$ cat src/rtl/fifo_uart_pkg.sv
// Shared constants and state encoding for the FIFO-draining UART transmitter.
// Used by both the drain controller and the byte serialiser.
package fifo_uart_pkg;

   localparam int unsigned FRAME_BITS = 10;
   localparam int unsigned DATA_BITS  = FRAME_BITS - 2;

   function automatic int unsigned calc_baud_div(input int unsigned clk_freq,
                                                 input int unsigned baud);
      return clk_freq / baud;
   endfunction

   typedef enum logic [2:0] {
      StIdle  = 3'd0,
      StCheck = 3'd1,
      StRead  = 3'd2,
      StLatch = 3'd3,
      StStart = 3'd4,
      StData  = 3'd5,
      StStop  = 3'd6,
      StNext  = 3'd7
   } state_e;

endpackage

$ cat src/rtl/uart_tx_byte.sv
// 8N1 byte serialiser: start bit, eight data bits LSB first, one stop bit.
// Owns the baud counter; can chain a new byte straight out of the last stop cycle.
module uart_tx_byte
   import fifo_uart_pkg::*;
#(
   parameter int unsigned BAUD_DIV = 868
) (
   input  logic       clk,
   input  logic       rst_n,
   input  logic       start,
   input  logic [7:0] data,
   output logic       tx,
   output logic       busy,
   output logic       done
);

   localparam int unsigned      CNT_W    = $clog2(BAUD_DIV);
   localparam logic [CNT_W-1:0] CNT_LAST = CNT_W'(BAUD_DIV - 1);
   localparam logic [2:0]       BIT_LAST = 3'(DATA_BITS - 1);

   state_e           state;
   logic [CNT_W-1:0] baud_cnt;
   logic [2:0]       bit_idx;
   logic [7:0]       shift;
   logic             bit_end;

   assign bit_end = (baud_cnt == CNT_LAST);
   assign busy    = (state != StIdle);
   // High during the final cycle of the stop bit.
   assign done    = (state == StStop) && bit_end;

   always_ff @(posedge clk or negedge rst_n) begin
      if (!rst_n) begin
         state    <= StIdle;
         baud_cnt <= '0;
         bit_idx  <= '0;
         shift    <= '0;
         tx       <= 1'b1;
      end else begin
         baud_cnt <= (state == StIdle || bit_end) ? '0 : baud_cnt + CNT_W'(1);
         unique case (state)
            StStart: begin
               if (bit_end) begin
                  state   <= StData;
                  tx      <= shift[0];
                  bit_idx <= '0;
               end
            end
            StData: begin
               if (bit_end) begin
                  if (bit_idx == BIT_LAST) begin
                     state <= StStop;
                     tx    <= 1'b1;
                  end else begin
                     bit_idx <= bit_idx + 3'd1;
                     shift   <= shift >> 1;
                     tx      <= shift[1];
                  end
               end
            end
            StStop: begin
               if (bit_end) state <= StIdle;
            end
            default: ;
         endcase
         // Accepting in the last stop cycle gives back-to-back frames with no idle gap.
         if (start && (state == StIdle || done)) begin
            state    <= StStart;
            tx       <= 1'b0;
            shift    <= data;
            baud_cnt <= '0;
         end
      end
   end

endmodule

$ cat src/rtl/fifo_uart_tx.sv
// Drains the filter output FIFO on a send_i rising edge and sends each 16-bit
// word as two 8N1 UART bytes, high byte first; pulses done_o when the FIFO is empty.
module fifo_uart_tx
   import fifo_uart_pkg::*;
#(
   parameter int unsigned CLK_FREQ = 100_000_000,
   parameter int unsigned BAUD     = 115_200,
   parameter int unsigned DATA_W   = 16
) (
   input  logic              clk_100MHz_i,
   input  logic              rst_n_i,
   input  logic              send_i,
   input  logic              empty_i,
   input  logic [DATA_W-1:0] dato_i,
   output logic              rd_o,
   output logic              tx_o,
   output logic              busy_o,
   output logic              done_o
);

   localparam int unsigned BAUD_DIV = calc_baud_div(CLK_FREQ, BAUD);

   state_e     state;
   logic       send_q;
   logic       start;
   logic       byte_sel;
   logic [7:0] lo_byte;
   logic       byte_start;
   logic       byte_busy;
   logic       byte_done;
   logic [7:0] byte_data;

   assign start = send_i & ~send_q;

   // High byte launches from dato_i while it is still valid in LATCH; the low byte
   // chains off the high byte's last stop cycle. StStart here means "byte in flight".
   assign byte_start = (state == StLatch && !byte_busy) ||
                       (state == StStart && byte_done && !byte_sel);
   assign byte_data  = (state == StLatch) ? dato_i[DATA_W-1 -: 8] : lo_byte;

   always_ff @(posedge clk_100MHz_i or negedge rst_n_i) begin
      if (!rst_n_i) begin
         state    <= StIdle;
         send_q   <= 1'b0;
         byte_sel <= 1'b0;
         lo_byte  <= '0;
         rd_o     <= 1'b0;
         busy_o   <= 1'b0;
         done_o   <= 1'b0;
      end else begin
         send_q <= send_i;
         rd_o   <= 1'b0;
         done_o <= 1'b0;
         unique case (state)
            StIdle: begin
               if (start) begin
                  state  <= StCheck;
                  busy_o <= 1'b1;
               end
            end
            StCheck: begin
               if (empty_i) begin
                  state  <= StIdle;
                  busy_o <= 1'b0;
                  done_o <= 1'b1;
               end else begin
                  state <= StRead;
                  rd_o  <= 1'b1;
               end
            end
            StRead:  state <= StLatch;
            StLatch: begin
               lo_byte  <= dato_i[7:0];
               byte_sel <= 1'b0;
               state    <= StStart;
            end
            StStart: begin
               if (byte_done) begin
                  if (!byte_sel) byte_sel <= 1'b1;
                  else           state    <= StNext;
               end
            end
            StNext:  state <= StCheck;
            default: state <= StIdle;
         endcase
      end
   end

   uart_tx_byte #(
      .BAUD_DIV (BAUD_DIV)
   ) u_tx_byte (
      .clk   (clk_100MHz_i),
      .rst_n (rst_n_i),
      .start (byte_start),
      .data  (byte_data),
      .tx    (tx_o),
      .busy  (byte_busy),
      .done  (byte_done)
   );

endmodule

$ cat config.mk
export PLATFORM = asap7
export DESIGN_NAME = fifo_uart_tx
export DESIGN_NICKNAME = d
export VERILOG_FILES = /design/src/rtl/fifo_uart_pkg.sv /design/src/rtl/uart_tx_byte.sv /design/src/rtl/fifo_uart_tx.sv
export SDC_FILE = /design/constraint.sdc
export NUM_CORES = 1
export LEC_CHECK = 0
export ABC_CLOCK_PERIOD_IN_PS = 320
export BUFFER_PORTS_ARGS = -buffer_cell BUFx2_ASAP7_75t_R
export CAP_MARGIN = 10
export CORE_MARGIN = 1
export CORE_UTILIZATION = 35
export CORNER = BC
export CTS_CLUSTER_DIAMETER = 15
export DETAILED_ROUTE_END_ITERATION = 12
export HOLD_SLACK_MARGIN = 12.0
export SKIP_LAST_GASP = 1
export SYNTH_ARGS = -nofsm -noshare
export SYNTH_HDL_FRONTEND = slang
export SYNTH_HIERARCHICAL = 1
export SYNTH_MINIMUM_KEEP_SIZE = 0
export SYNTH_SLANG_ARGS = --single-unit
$ cat constraint.sdc
# times in ps, capacitances in fF
create_clock -name clk_100MHz_i -period 320 [get_ports clk_100MHz_i]
set_clock_uncertainty 15 [all_clocks]
set_input_delay 32 -clock clk_100MHz_i [delete_from_list [all_inputs] [get_ports clk_100MHz_i]]
set_output_delay 32 -clock clk_100MHz_i [all_outputs]
set_load 0.5 [all_outputs]
# After elaboration in Yosys (flattened, before gate mapping)
# Cells that the tools add are included.
[classes] n_reduce_logical=27 add_sub_neg=2 bitwise=2 n_mux=35 n_eq_ne=22
[ops] operator="8-bit two-way mux" n=5
[ops] operator="3-bit two-way mux" n=10
[ops] operator="10-bit two-way mux" n=2
[ops] operator="3-bit == test, second input constant" n=6
[ops] operator="3-bit case mux with 6 select lines" n=1
[ops] operator="2-bit != test, second input constant" n=6
[ops] operator="3-bit AND reduction" n=4
[ops] operator="1-bit two-way mux" n=11
[ops] operator="10-bit by 1-bit adder with 10-bit output, second input constant" n=1
[ops] operator="10-bit == test, second input constant" n=1
[ops] operator="2-bit nonzero test" n=5
[ops] operator="3-bit by 1-bit != test with 1-bit output, second input constant" n=3
[ops] operator="3-bit case mux with 3 select lines" n=1
[ops] operator="3-bit by 2-bit == test with 1-bit output, second input constant" n=2
[ops] operator="3-bit zero test" n=2
[ops] operator="1-bit case mux with 2 select lines" n=3
[ops] operator="3-bit case mux with 2 select lines" n=1
[ops] operator="3-bit nonzero test" n=2
[ops] operator="1-bit logical AND" n=5
[ops] operator="5-bit AND reduction" n=1
[ops] operator="2-bit by 1-bit != test with 1-bit output, second input constant" n=2
[ops] operator="4-bit AND reduction" n=1
[ops] operator="4-bit nonzero test" n=1
[ops] operator="3-bit by 1-bit adder with 3-bit output, second input constant" n=1
[ops] operator="8 further kinds" n=11
[totals] word_cells=100 regBits=41

# Longest topological paths before layout
# Gate-level depths: netlist of the first run.
[depth] depth_word=8 mapped_depth=14 depth_no_buf=11

# Modules after synthesis
# Netlist of the first run, hierarchy kept.
[by_module_without_submodules] module="uart_tx_byte" n_inst=1 cells_each=129 area_each_um2=18.794
[by_module_without_submodules] module="fifo_uart_tx" n_inst=1 cells_each=77 area_each_um2=12.101

# Worst setup path before layout of the first run
# No wires, ideal clock.
[synth_timing] path_type="reg2reg" from="reg u_tx_byte.baud_cnt[5]" to="reg u_tx_byte.shift[0]" n_path_buf=2 path_slack_ps=-13.9 synth_period_minus_slack_ps=333.9 t_required_ps=290.2 path_stages_with_launch=14 arrival_time_ps=304.1 path_cell_list="DFFASRHQNx1 NOR2x1 AND5x1 AND2x2 BUFx2 AND3x1 AND2x2 AND3x1 AO32x1 AND4x1 AO32x1 BUFx2 AO32x1 AO21x1"
[synth_via] elab_chain_cells=8
[synth_rtl] element="start: declaration" line="uart_tx_byte.sv:22" rtl="logic [CNT_W-1:0] baud_cnt;"
[synth_rtl] element="start signal: assignment" line="uart_tx_byte.sv:40" rtl="baud_cnt <= (state == StIdle || bit_end) ? '0 : baud_cnt + CNT_W'(1);"
[synth_rtl] element="10-bit == test (*)" line="uart_tx_byte.sv:27" rtl="assign bit_end = (baud_cnt == CNT_LAST);"
[synth_rtl] element="1-bit logical AND (*)" line="uart_tx_byte.sv:30" rtl="assign done = (state == StStop) && bit_end;"
[synth_rtl] element="via byte_done" line="fifo_uart_tx.sv:30" rtl="logic byte_done;"
[synth_rtl] element="1-bit logical AND (*) (2 in a row)" line="fifo_uart_tx.sv:38" rtl="(state == StStart && byte_done && !byte_sel);"
[synth_rtl] element="1-bit logical OR (*)" line="fifo_uart_tx.sv:37" rtl="assign byte_start = (state == StLatch && !byte_busy) ||"
[synth_rtl] element="via byte_start" line="fifo_uart_tx.sv:28" rtl="logic byte_start;"
[synth_rtl] element="1-bit logical AND (*)" line="uart_tx_byte.sv:67" rtl="if (start && (state == StIdle || done)) begin"
[synth_rtl] element="2-bit != test (no source line) / 2-bit nonzero test (equally long branches)"
[synth_rtl] element="3-bit AND reduction (no source line)"
[synth_rtl] element="end signal: assignment" line="uart_tx_byte.sv:56" rtl="shift <= shift >> 1;"
[synth_rtl] element="end signal: assignment" line="uart_tx_byte.sv:70" rtl="shift <= data;"
[synth_rtl] element="end: declaration" line="uart_tx_byte.sv:24" rtl="logic [7:0] shift;"
# The timed path passes the listed nets; every way through them passes the cells marked *.
# A chain may end at the register's enable or synchronous reset.

# Worst setup path in the final report of the first run
[layout_timing] from="reg u_tx_byte.baud_cnt[9]" to="reg u_tx_byte.shift[2]"
# The elaborated chain is that of the path after synthesis.

==> flow_metrics.env, run 1 <==
export IMPL_final_cells=386
export IMPL_ys_seq_area_share_pct=50.3
export IMPL_hold_violations=0
export IMPL_grt_usage_pct=5.74
export IMPL_ys_flop_type="DFFASRHQNx1"
export IMPL_layout_drive_gt1_share_pct=36.5
export IMPL_clockPowerShare_pct=17.1
export IMPL_status="completed"
export IMPL_p_comb_share_pct=40.9
export IMPL_peakVddDrop_uv=3470
export IMPL_core_um2=85.8
export IMPL_synth_cell_type_count=35
export IMPL_place_area_um2=36.3
export IMPL_routed_wl_um=572
export IMPL_seqPwrFrac_pct=41.9
export IMPL_m3WireLength_um=294
export IMPL_fin_util_pct=46.4
export IMPL_leakagePower_uw=0.0187
export IMPL_synthTopCellsByCount="DFFASRHQNx1 (41), INVx1 (30), AO21x1 (17), AND3x1 (15)"
export IMPL_port_buffers=23
export IMPL_final_area_um2=39.8
export IMPL_crit_path_end_kind="flip-flop"
export IMPL_grt_max_degree=42
export IMPL_synth_most_common_cell="DFFASRHQNx1"
export IMPL_firstDrtPassIters=3
export IMPL_cts_root_buf="BUFx2"
export IMPL_syn_area_um2=30.9
export IMPL_dr_total_vias=2261
export IMPL_synth_area_top_cells="DFFASRHQNx1 (50%), AO21x1 (4.8%), AND3x1 (4.2%), INVx1 (4.2%), AO32x1 (3.8%)"
export IMPL_relSlewSlack_pct=55.6
export IMPL_rsz0062_at_grt="no"
export IMPL_power_density_nw_per_um2=15900
export IMPL_diodes=0
export IMPL_ys_ff_latch=41
export IMPL_numCtsBuffers=5
export IMPL_globalplace_congestion=0.515
export IMPL_arrival_ps=323
export IMPL_area_delta_synth_final_pct=28.8
export IMPL_worstHoldPathType="in2reg"
export IMPL_clk_pin_slew_ps=29
export IMPL_required_ps=332
export IMPL_critPathLaunchType="flip-flop"
export IMPL_period_needed_ps=311
export IMPL_grt_pass1_vias=2135
export IMPL_h_tree_depth=2
export IMPL_die_h_um=11.4
export IMPL_synthCells=206
export IMPL_fin_nets=338
export IMPL_drv_cap=0
export IMPL_die_area_um2=130
export IMPL_drc=0
export IMPL_post_drt_wl_per_cell_um=1.48
export IMPL_totalNegativeSetupSlack_ps=0
export IMPL_clk_latency_ps=40
export IMPL_clockBufferDepth=2
export IMPL_tightest_slew_ps=142
export IMPL_intPower_uw=405
export IMPL_io_pins=24
export IMPL_yosysTopAreaCellShare_pct=50.3
export IMPL_wl_m2_um=215
export IMPL_avgViaCountPerCell=5.86
export IMPL_yosys_area_top_type="DFFASRHQNx1"
export IMPL_p_total_uw=633
export IMPL_synth_warnings=33
export IMPL_cts_tree="built"
export IMPL_fmax_ghz=3.22
export IMPL_drt_iter0_drc=67
export IMPL_rows=34
export IMPL_grt_pass1_wl_um=940
export IMPL_critPathMaxFanout=8
export IMPL_clock_sinks=41
export IMPL_die_w_um=11.4
export IMPL_finalMaxSlewViolations=0
export IMPL_start_util_pct=36.0
export IMPL_synthArstFlopShare_pct=100
export IMPL_min_period_over_period_pct=97.1
export IMPL_setup_violations_final=0
export IMPL_path_class="reg2reg"
export IMPL_avgSynthCellArea_um2=0.150
export IMPL_overflow=0
export IMPL_p_sw_share_pct=36.0
export IMPL_wl_m4_um=39
export IMPL_dp_cells=341
export IMPL_switching_power_uw=228
export IMPL_dp_hpwl_um=386
export IMPL_drtAntennaViolNets=0
==> power by group through the flow <==
stage / logic (µW) / registers (µW) / clock network (µW)
global placement: 226 / 270 / 0
detailed placement: 227 / 270 / 0
finish: 259 / 265 / 108
global route: 271 / 269 / 115
floorplan: 214 / 260 / 0
CTS: 256 / 265 / 109
==> final cells by class <==
| class | instances | area [µm²] |
|---|---|---|
| multi-input cells | 123 | 12.7 |
| fillers | 446 | 46.0 |
| repair buffers | 76 | 5.82 |
| clock buffers | 6 | 0.598 |
| flip-flops and latches | 41 | 15.5 |
| tie cells | 41 | 1.79 |
| clock inverters | 1 | 0.0729 |
| inverters | 30 | 1.31 |
| well taps | 68 | 1.98 |
==> cell families (layout without fill, tap and decap cells) <==
| kind of cell | count (synthesis) | after routing | share of synthesized area, % |
|---|---|---|---|
| flip-flops | 41 | 41 | 50.3 |
| buffers and inverters | 40 | 113 | 8.40 |
| AND/OR/NAND/NOR | 59 | 59 | 18.3 |
| other | 2 | 41 | 0.283 |
| XOR/XNOR | 3 | 3 | 1.56 |
| AO/OA/AOI/OAI | 61 | 61 | 21.2 |
==> placed cells by master (no fill, tap or decap), types with 2 or more instances in the layout <==
master,synthesis,routed
BUFx2,2,66
XNOR2x2,2,2
OR3x2,2,2
AO21x1,17,17
OR3x1,7,7
AND2x2,4,4
AO32x1,10,9
OR5x1,2,2
AO21x2,10,10
AND3x1,15,15
OAI21x1,4,4
AND4x2,3,3
TIEHIx1,2,41
AND4x1,2,2
NAND2x1,7,7
BUFx3,2,14
NOR2x1,8,8
INVx1,30,30
AO22x1,2,2
DFFASRHQNx1,41,41
AOI21x1,10,10
OA21x2,5,5
OR4x1,3,3
AND2x4,2,2
==> per-stage QoR <==
step           hold slack (ps)  worst slack [ps]
2_1_floorplan            -8.79           -0.0119
3_3_place_gp              20.1              11.8
3_5_place_dp              20.4              10.6
4_1_cts                   12.4              5.85
5_1_grt                   12.3              1.74
6_report                  14.3              9.20
==> critical path, cell delays in order, from the launching register on <==
cell and delay [ps]:
DFFASRHQNx1 49, NOR2x1 10, AND5x1 30, AND2x2 17
AND3x1 21, AND2x2 18, AND3x1 22, AO32x1 21
AND4x1 22, AO32x2 27, BUFx6f 16, AO32x1 18
AO21x1 12
==> registers in the layout, indices dropped and copies added (netlist names) <==
register	count
u_tx_byte/baud_cnt	10
lo_byte	8
u_tx_byte/shift	8
state	3
u_tx_byte/bit_idx	3
u_tx_byte/state	3
busy_o	1
byte_sel	1
done_o	1
rd_o	1
send_q	1
u_tx_byte/tx	1
==> metal layers <==
layer | vias up | part of all wire (%) | GRT usage (%)
M3 | 105 | 51 | 12.0
M5 | 0 | 4.0 | 2.32
M6 | 0 | 0 | 0
M2 | 1240 | 38 | 11.9
M1 | 893 | - | -
M7 | - | 0 | 0
M4 | 23 | 6.8 | 1.69
==> timing repair <==
action	in CTS	in global routing
hold buffers	34	4
resized for setup	0	1
setup endpoints to repair	0	8
hold endpoints to repair	54	6
setup buffers	0	0
==> final timing paths <==
check / slack (ps) / cells past startpoint / end / from
worst max-delay path: 9 / 12 / u_tx_byte/shift[2] / u_tx_byte/baud_cnt[9]
worst min-delay path: 14 / 4 / u_tx_byte/shift[1] / dato_i[9]
worst max register to register: 9 / 12 / u_tx_byte/shift[2] / u_tx_byte/baud_cnt[9]
worst min register to register: 30 / 1 / u_tx_byte/bit_idx[2] / u_tx_byte/bit_idx[2]
max in group asynchronous: 208 / 3 / u_tx_byte/tx / rst_n_i
min in group asynchronous: 18 / 3 / lo_byte[5] / rst_n_i
Note: power is estimated with default switching activity, not from simulation.
==> run 2: changes to the inputs <==
--- a/config.mk
+++ b/config.mk
@@ -9,11 +9,12 @@
 export BUFFER_PORTS_ARGS = -buffer_cell BUFx2_ASAP7_75t_R
 export CAP_MARGIN = 10
 export CORE_MARGIN = 1
-export CORE_UTILIZATION = 35
+export CORE_UTILIZATION = 53
 export CORNER = BC
 export CTS_CLUSTER_DIAMETER = 15
 export DETAILED_ROUTE_END_ITERATION = 12
 export HOLD_SLACK_MARGIN = 12.0
+export PLACE_DENSITY = 0.77
 export SKIP_LAST_GASP = 1
 export SYNTH_ARGS = -nofsm -noshare
 export SYNTH_HDL_FRONTEND = slang
==> flow_metrics.env, run 2 (synthesis gave the netlist of run 1 again) <==
export IMPL_clockBufferDepth=2
export IMPL_grt_max_degree=40
export IMPL_start_util_pct=56.1
export IMPL_tightest_slew_ps=127
export IMPL_numCtsBuffers=5
export IMPL_arrival_ps=320
export IMPL_clockPowerShare_pct=16.7
export IMPL_reg_top3="u_tx_byte/baud_cnt x10, lo_byte x8, u_tx_byte/shift x8"
export IMPL_crit_end="u_tx_byte/shift[6]"
export IMPL_drt_iter0_drc=56
export IMPL_die_h_um=9.63
export IMPL_clk_pin_slew_ps=30
export IMPL_grt_usage_pct=8.03
export IMPL_wl_m4_um=48
export IMPL_rr_endpoint="u_tx_byte/shift[6]"
export IMPL_intPower_uw=400
export IMPL_relSlewSlack_pct=60.2
export IMPL_drv_cap=0
export IMPL_globalplace_congestion=0.512
export IMPL_finalMaxSlewViolations=0
export IMPL_grt_pass1_vias=2258
export IMPL_multi_input_area_um2=12.7
export IMPL_largest_register_ffs=10
export IMPL_area_delta_synth_final_pct=27.4
export IMPL_post_drt_wl_per_cell_um=1.48
export IMPL_clock_sinks=41
export IMPL_dp_slack_ps=10.5
export IMPL_dr_total_vias=2302
export IMPL_leakagePower_uw=0.0187
export IMPL_critPathLaunchType="flip-flop"
export IMPL_fillCellCount=287
export IMPL_period_needed_ps=309
export IMPL_seqPwrFrac_pct=42.0
export IMPL_worstSetupStartpoint="u_tx_byte/baud_cnt[9]"
export IMPL_final_cell_mix="BUFx2 (64), DFFASRHQNx1 (41), TIEHIx1 (41)"
export IMPL_dp_hpwl_um=371
export IMPL_fmax_ghz=3.24
export IMPL_io_pins=24
export IMPL_rr_worst_depth=12
export IMPL_drtAntennaViolNets=0
export IMPL_drc=0
export IMPL_fin_ws_ps=11.4
export IMPL_avgViaCountPerCell=6.19
export IMPL_grt_pass1_wl_um=949
export IMPL_firstDrtPassIters=4
export IMPL_critPathMaxFanout=8
export IMPL_fin_nets=337
export IMPL_wl_m2_um=188
export IMPL_final_common_cell="BUFx2"
export IMPL_crit_path_end_kind="flip-flop"
export IMPL_clk_latency_ps=40
export IMPL_diodes=0
export IMPL_h_tree_depth=2
export IMPL_switching_power_uw=230
export IMPL_path_class="reg2reg"
export IMPL_totalNegativeSetupSlack_ps=0
export IMPL_hold_violations=0
export IMPL_routed_wl_um=550
export IMPL_port_buffers=23
export IMPL_die_area_um2=92.8
export IMPL_r2r_start="u_tx_byte/baud_cnt[9]"
export IMPL_p_sw_share_pct=36.5
export IMPL_cts_root_buf="BUFx2"
export IMPL_die_w_um=9.63
export IMPL_rsz0062_at_grt="no"
export IMPL_required_ps=331
export IMPL_cts_tree="built"
export IMPL_max_flop_register="u_tx_byte/baud_cnt"
export IMPL_setup_violations_final=0
export IMPL_highest_layer="M5"
export IMPL_status="completed"
export IMPL_seq_area_um2=15.5
export IMPL_min_period_over_period_pct=96.4
export IMPL_m3WireLength_um=290
export IMPL_overflow=0
export IMPL_p_comb_share_pct=41.3
export IMPL_power_density_nw_per_um2=16000
export IMPL_rrSetupSlack_ps=11
export IMPL_core_um2=55.1
export IMPL_layout_drive_gt1_share_pct=36.5
export IMPL_peakVddDrop_uv=3940
export IMPL_worstHoldPathType="in2reg"
export IMPL_rows=27
## run 2: cell types whose count changed in the layout (fill, tap and decap cells not counted), sizes merged
cell | previous run | this run
INV | 31 | 32
BUF | 82 | 81
## run 2: how the worst min path moves through the flow
stage          slack [ps]        from                  to  cells after the start
2_1_floorplan          -9     rst_n_i        u_tx_byte/tx                      0
3_3_place_gp           20      send_i              send_q                      1
3_5_place_dp           20      send_i              send_q                      1
4_1_cts                12     empty_i                rd_o                      5
5_1_grt                12  dato_i[11]  u_tx_byte/shift[3]                      4
6_report               14   dato_i[8]  u_tx_byte/shift[0]                      4
## run 2: per-layer routing
metal	vias up	global-route usage [%]
M3	122	17.2
M5	0	3.03
M7	-	0
M6	0	0
M4	25	2.04
M2	1263	16.8
M1	892	-
## run 2: timing repair
| item | 4_1_cts | 5_1_grt |
|---|---|---|
| endpoints found under the hold margin | 54 | 1 |
| setup buffers | 0 | 1 |
| endpoints found under the setup margin | 0 | 8 |
| hold buffers | 35 | 1 |
| gates resized for setup | 0 | 1 |
## run 2: final cells by class
cell class	instances	share of cell area, %
Inverter	30	3.33
Clock buffer	6	1.37
Sequential cell	41	39.5
Tap cell	54	4.00
Multi-Input combinational cell	123	32.2
Tie cell	41	4.56
Clock inverter	2	0.407
Timing Repair Buffer	75	14.6
## run 2: worst max-delay path: stages (launching register included)
cell         delay, ps
DFFASRHQNx1         49
NOR2x1              10
AND5x1              30
AND2x2              17
AND3x1              21
AND2x2              17
AND3x1              21
AO32x1              21
AND4x1              23
AO32x2              25
BUFx6f              15
AO32x1              17
AO21x1              12
## run 2: power by group through the flow
stage | clock network, µW | logic (µW) | registers (µW)
3_3_place_gp | 0 | 224 | 269
3_5_place_dp | 0 | 226 | 270
2_1_floorplan | 0 | 214 | 260
5_1_grt | 111 | 272 | 268
4_1_cts | 106 | 256 | 265
6_report | 105 | 260 | 265
## run 2: through the flow
step	cells	area (µm²)	utilization (%)	power, µW	hold slack (ps)
floorplan	245	32.7	-	475	-8.79
global route	372	39.4	71.4	651	12.0
finish	372	39.4	71.4	630	13.9
detailed placement	327	35.9	65.2	496	20.2
CTS	370	39.2	71.1	628	12.1
global placement	327	35.9	65.2	494	20.1
==> run 3: changes to the inputs <==
--- a/config.mk
+++ b/config.mk
@@ -13,8 +13,9 @@
 export CORNER = BC
 export CTS_CLUSTER_DIAMETER = 15
 export DETAILED_ROUTE_END_ITERATION = 12
-export HOLD_SLACK_MARGIN = 12.0
+export HOLD_SLACK_MARGIN = 3.0
 export PLACE_DENSITY = 0.77
+export REMOVE_ABC_BUFFERS = 1
 export SKIP_LAST_GASP = 1
 export SYNTH_ARGS = -nofsm -noshare
 export SYNTH_HDL_FRONTEND = slang
==> flow_metrics.env, run 3 (synthesis gave the netlist of run 1 again) <==
export IMPL_status="completed"
export IMPL_drc=0
export IMPL_p_comb_share_pct=39.0
export IMPL_die_w_um=9.63
export IMPL_clk_pin_slew_ps=31
export IMPL_critPathBufInv=1
export IMPL_avgViaCountPerCell=6.16
export IMPL_relSlewSlack_pct=56.3
export IMPL_rows=27
export IMPL_critPathLaunchType="flip-flop"
export IMPL_grtUsagem3_pct=15.6
export IMPL_hold_violations=0
export IMPL_grt_busiest_layer="M2"
export IMPL_clockPowerShare_pct=17.0
export IMPL_grt_usage_pct=7.84
export IMPL_largest_register_ffs=10
export IMPL_finalMaxSlewViolations=0
export IMPL_fin_nets=325
export IMPL_dp_hpwl_um=382
export IMPL_seqPwrFrac_pct=44.0
export IMPL_rsz0062_at_grt="no"
export IMPL_io_pins=24
export IMPL_die_area_um2=92.8
export IMPL_clock_sinks=41
export IMPL_crit_path_end_kind="flip-flop"
export IMPL_grt_pass1_vias=2148
export IMPL_max_flop_register="u_tx_byte/baud_cnt"
export IMPL_p_sw_share_pct=38.2
export IMPL_tightest_slew_ps=140
export IMPL_final_area_um2=38.5
export IMPL_worstSetupStartpoint="u_tx_byte/baud_cnt[9]"
export IMPL_final_cells=360
export IMPL_r2r_start="u_tx_byte/baud_cnt[9]"
export IMPL_post_drt_wl_per_cell_um=1.46
export IMPL_final_cell_mix="BUFx2 (51), DFFASRHQNx1 (41), TIEHIx1 (41)"
export IMPL_drtAntennaViolNets=0
export IMPL_reg_top3="u_tx_byte/baud_cnt x10, lo_byte x8, u_tx_byte/shift x8"
export IMPL_p_total_uw=601
export IMPL_globalplace_congestion=0.518
export IMPL_fmax_ghz=3.21
export IMPL_max_stage_delay_ps=49
export IMPL_switching_power_uw=230
export IMPL_use_m4_pct=2.49
export IMPL_die_h_um=9.63
export IMPL_grt_max_degree=42
export IMPL_drv_cap=0
export IMPL_grt_use_m2_pct=17.1
export IMPL_dp_cells=327
export IMPL_required_ps=333
export IMPL_numCtsBuffers=5
export IMPL_drt_iter0_drc=50
export IMPL_port_buffers=23
export IMPL_cp_slowest_cell="DFFASRHQNx1"
export IMPL_setup_violations_final=0
export IMPL_fin_util_pct=69.8
export IMPL_path_delay_family="simple AND/OR/NAND/NOR gates"
export IMPL_layout_drive_gt1_share_pct=34.0
export IMPL_path_cells="NOR2x1 > AND5x1 > AND2x2 > AND3x1 > AND2x2 > AND3x1 > AO32x1 > AND4x1 > AO32x2 > BUFx6f > AO32x1 > AO21x1"
export IMPL_place_area_um2=35.9
export IMPL_routed_wl_um=526
export IMPL_overflow=0
export IMPL_final_common_cell="BUFx2"
export IMPL_peakVddDrop_uv=4220
export IMPL_area_delta_synth_final_pct=24.5
export IMPL_critPathMaxFanout=8
export IMPL_period_needed_ps=312
export IMPL_core_um2=55.1
export IMPL_cts_root_buf="BUFx2"
export IMPL_clk_latency_ps=42
export IMPL_cts_tree="built"
export IMPL_min_period_over_period_pct=97.4
export IMPL_leakagePower_uw=0.0182
export IMPL_clockBufferDepth=2
export IMPL_dr_total_vias=2216
export IMPL_start_util_pct=56.1
export IMPL_intPower_uw=372
export IMPL_arrival_ps=325
export IMPL_grt_pass1_wl_um=912
export IMPL_diodes=0
export IMPL_path_class="reg2reg"
export IMPL_dp_slack_ps=7.26
export IMPL_firstDrtPassIters=4
export IMPL_worstHoldPathType="in2async"
export IMPL_h_tree_depth=2
export IMPL_fin_ws_ps=8.16
export IMPL_power_density_nw_per_um2=15600
-- run 3: final timing paths --
| check | endpoint | depth (start not counted) | slack [ps] |
|---|---|---|---|
| worst max-delay path | u_tx_byte/shift[1] | 12 | 8 |
| worst min-delay path | lo_byte[7] | 2 | 4 |
| worst max register to register | u_tx_byte/shift[1] | 12 | 8 |
| worst min register to register | u_tx_byte/bit_idx[2] | 1 | 30 |
| max in group asynchronous | u_tx_byte/tx | 2 | 224 |
| min in group clk_100MHz_i | lo_byte[0] | 4 | 8 |
-- run 3: timing repair --
item,in CTS,in global routing
gates resized for setup,0,1
hold buffers,23,0
endpoints found under the setup margin,0,8
endpoints found under the hold margin,53,0
setup buffers,0,2
-- run 3: routing by layer --
metal  wire length (µm)  share of wire [%]
M2                  182                 35
M3                  272                 52
M4                   47                8.9
M5                   24                4.6
M6                    0                  0
M7                    0                  0
-- run 3: worst register-to-register path: stages, from the launching register on --
cell         delay [ps]
DFFASRHQNx1          49
NOR2x1               10
AND5x1               34
AND2x2               17
AND3x1               21
AND2x2               18
AND3x1               19
AO32x1               20
AND4x1               22
AO32x2               27
BUFx6f               17
AO32x1               18
AO21x1               12
-- run 3: per-stage QoR --
stage | hold slack, ps | TNS, ps
after global placement | 20.1 | 0
final | 3.54 | 0
after CTS | 7.27 | 0
after floorplan | -8.79 | -21.6
after detailed placement | 20.1 | 0
after global routing | 5.80 | 0
-- run 3: power groups by stage --
stage,logic (µW),clock network (µW),registers [µW]
6_report,234,102,265
5_1_grt,247,107,268
4_1_cts,233,102,265
3_5_place_dp,227,0,270
3_3_place_gp,224,0,269
2_1_floorplan,169,0,277
-- run 3: layout make-up --
type | count | area [µm²]
tie | 41 | 1.79
clock buffer | 5 | 0.365
inverter | 30 | 1.31
fill | 286 | 16.7
multi-input combinational | 123 | 12.7
sequential | 41 | 15.5
tap | 54 | 1.57
clock inverter | 3 | 0.292
timing repair buffer | 63 | 4.90
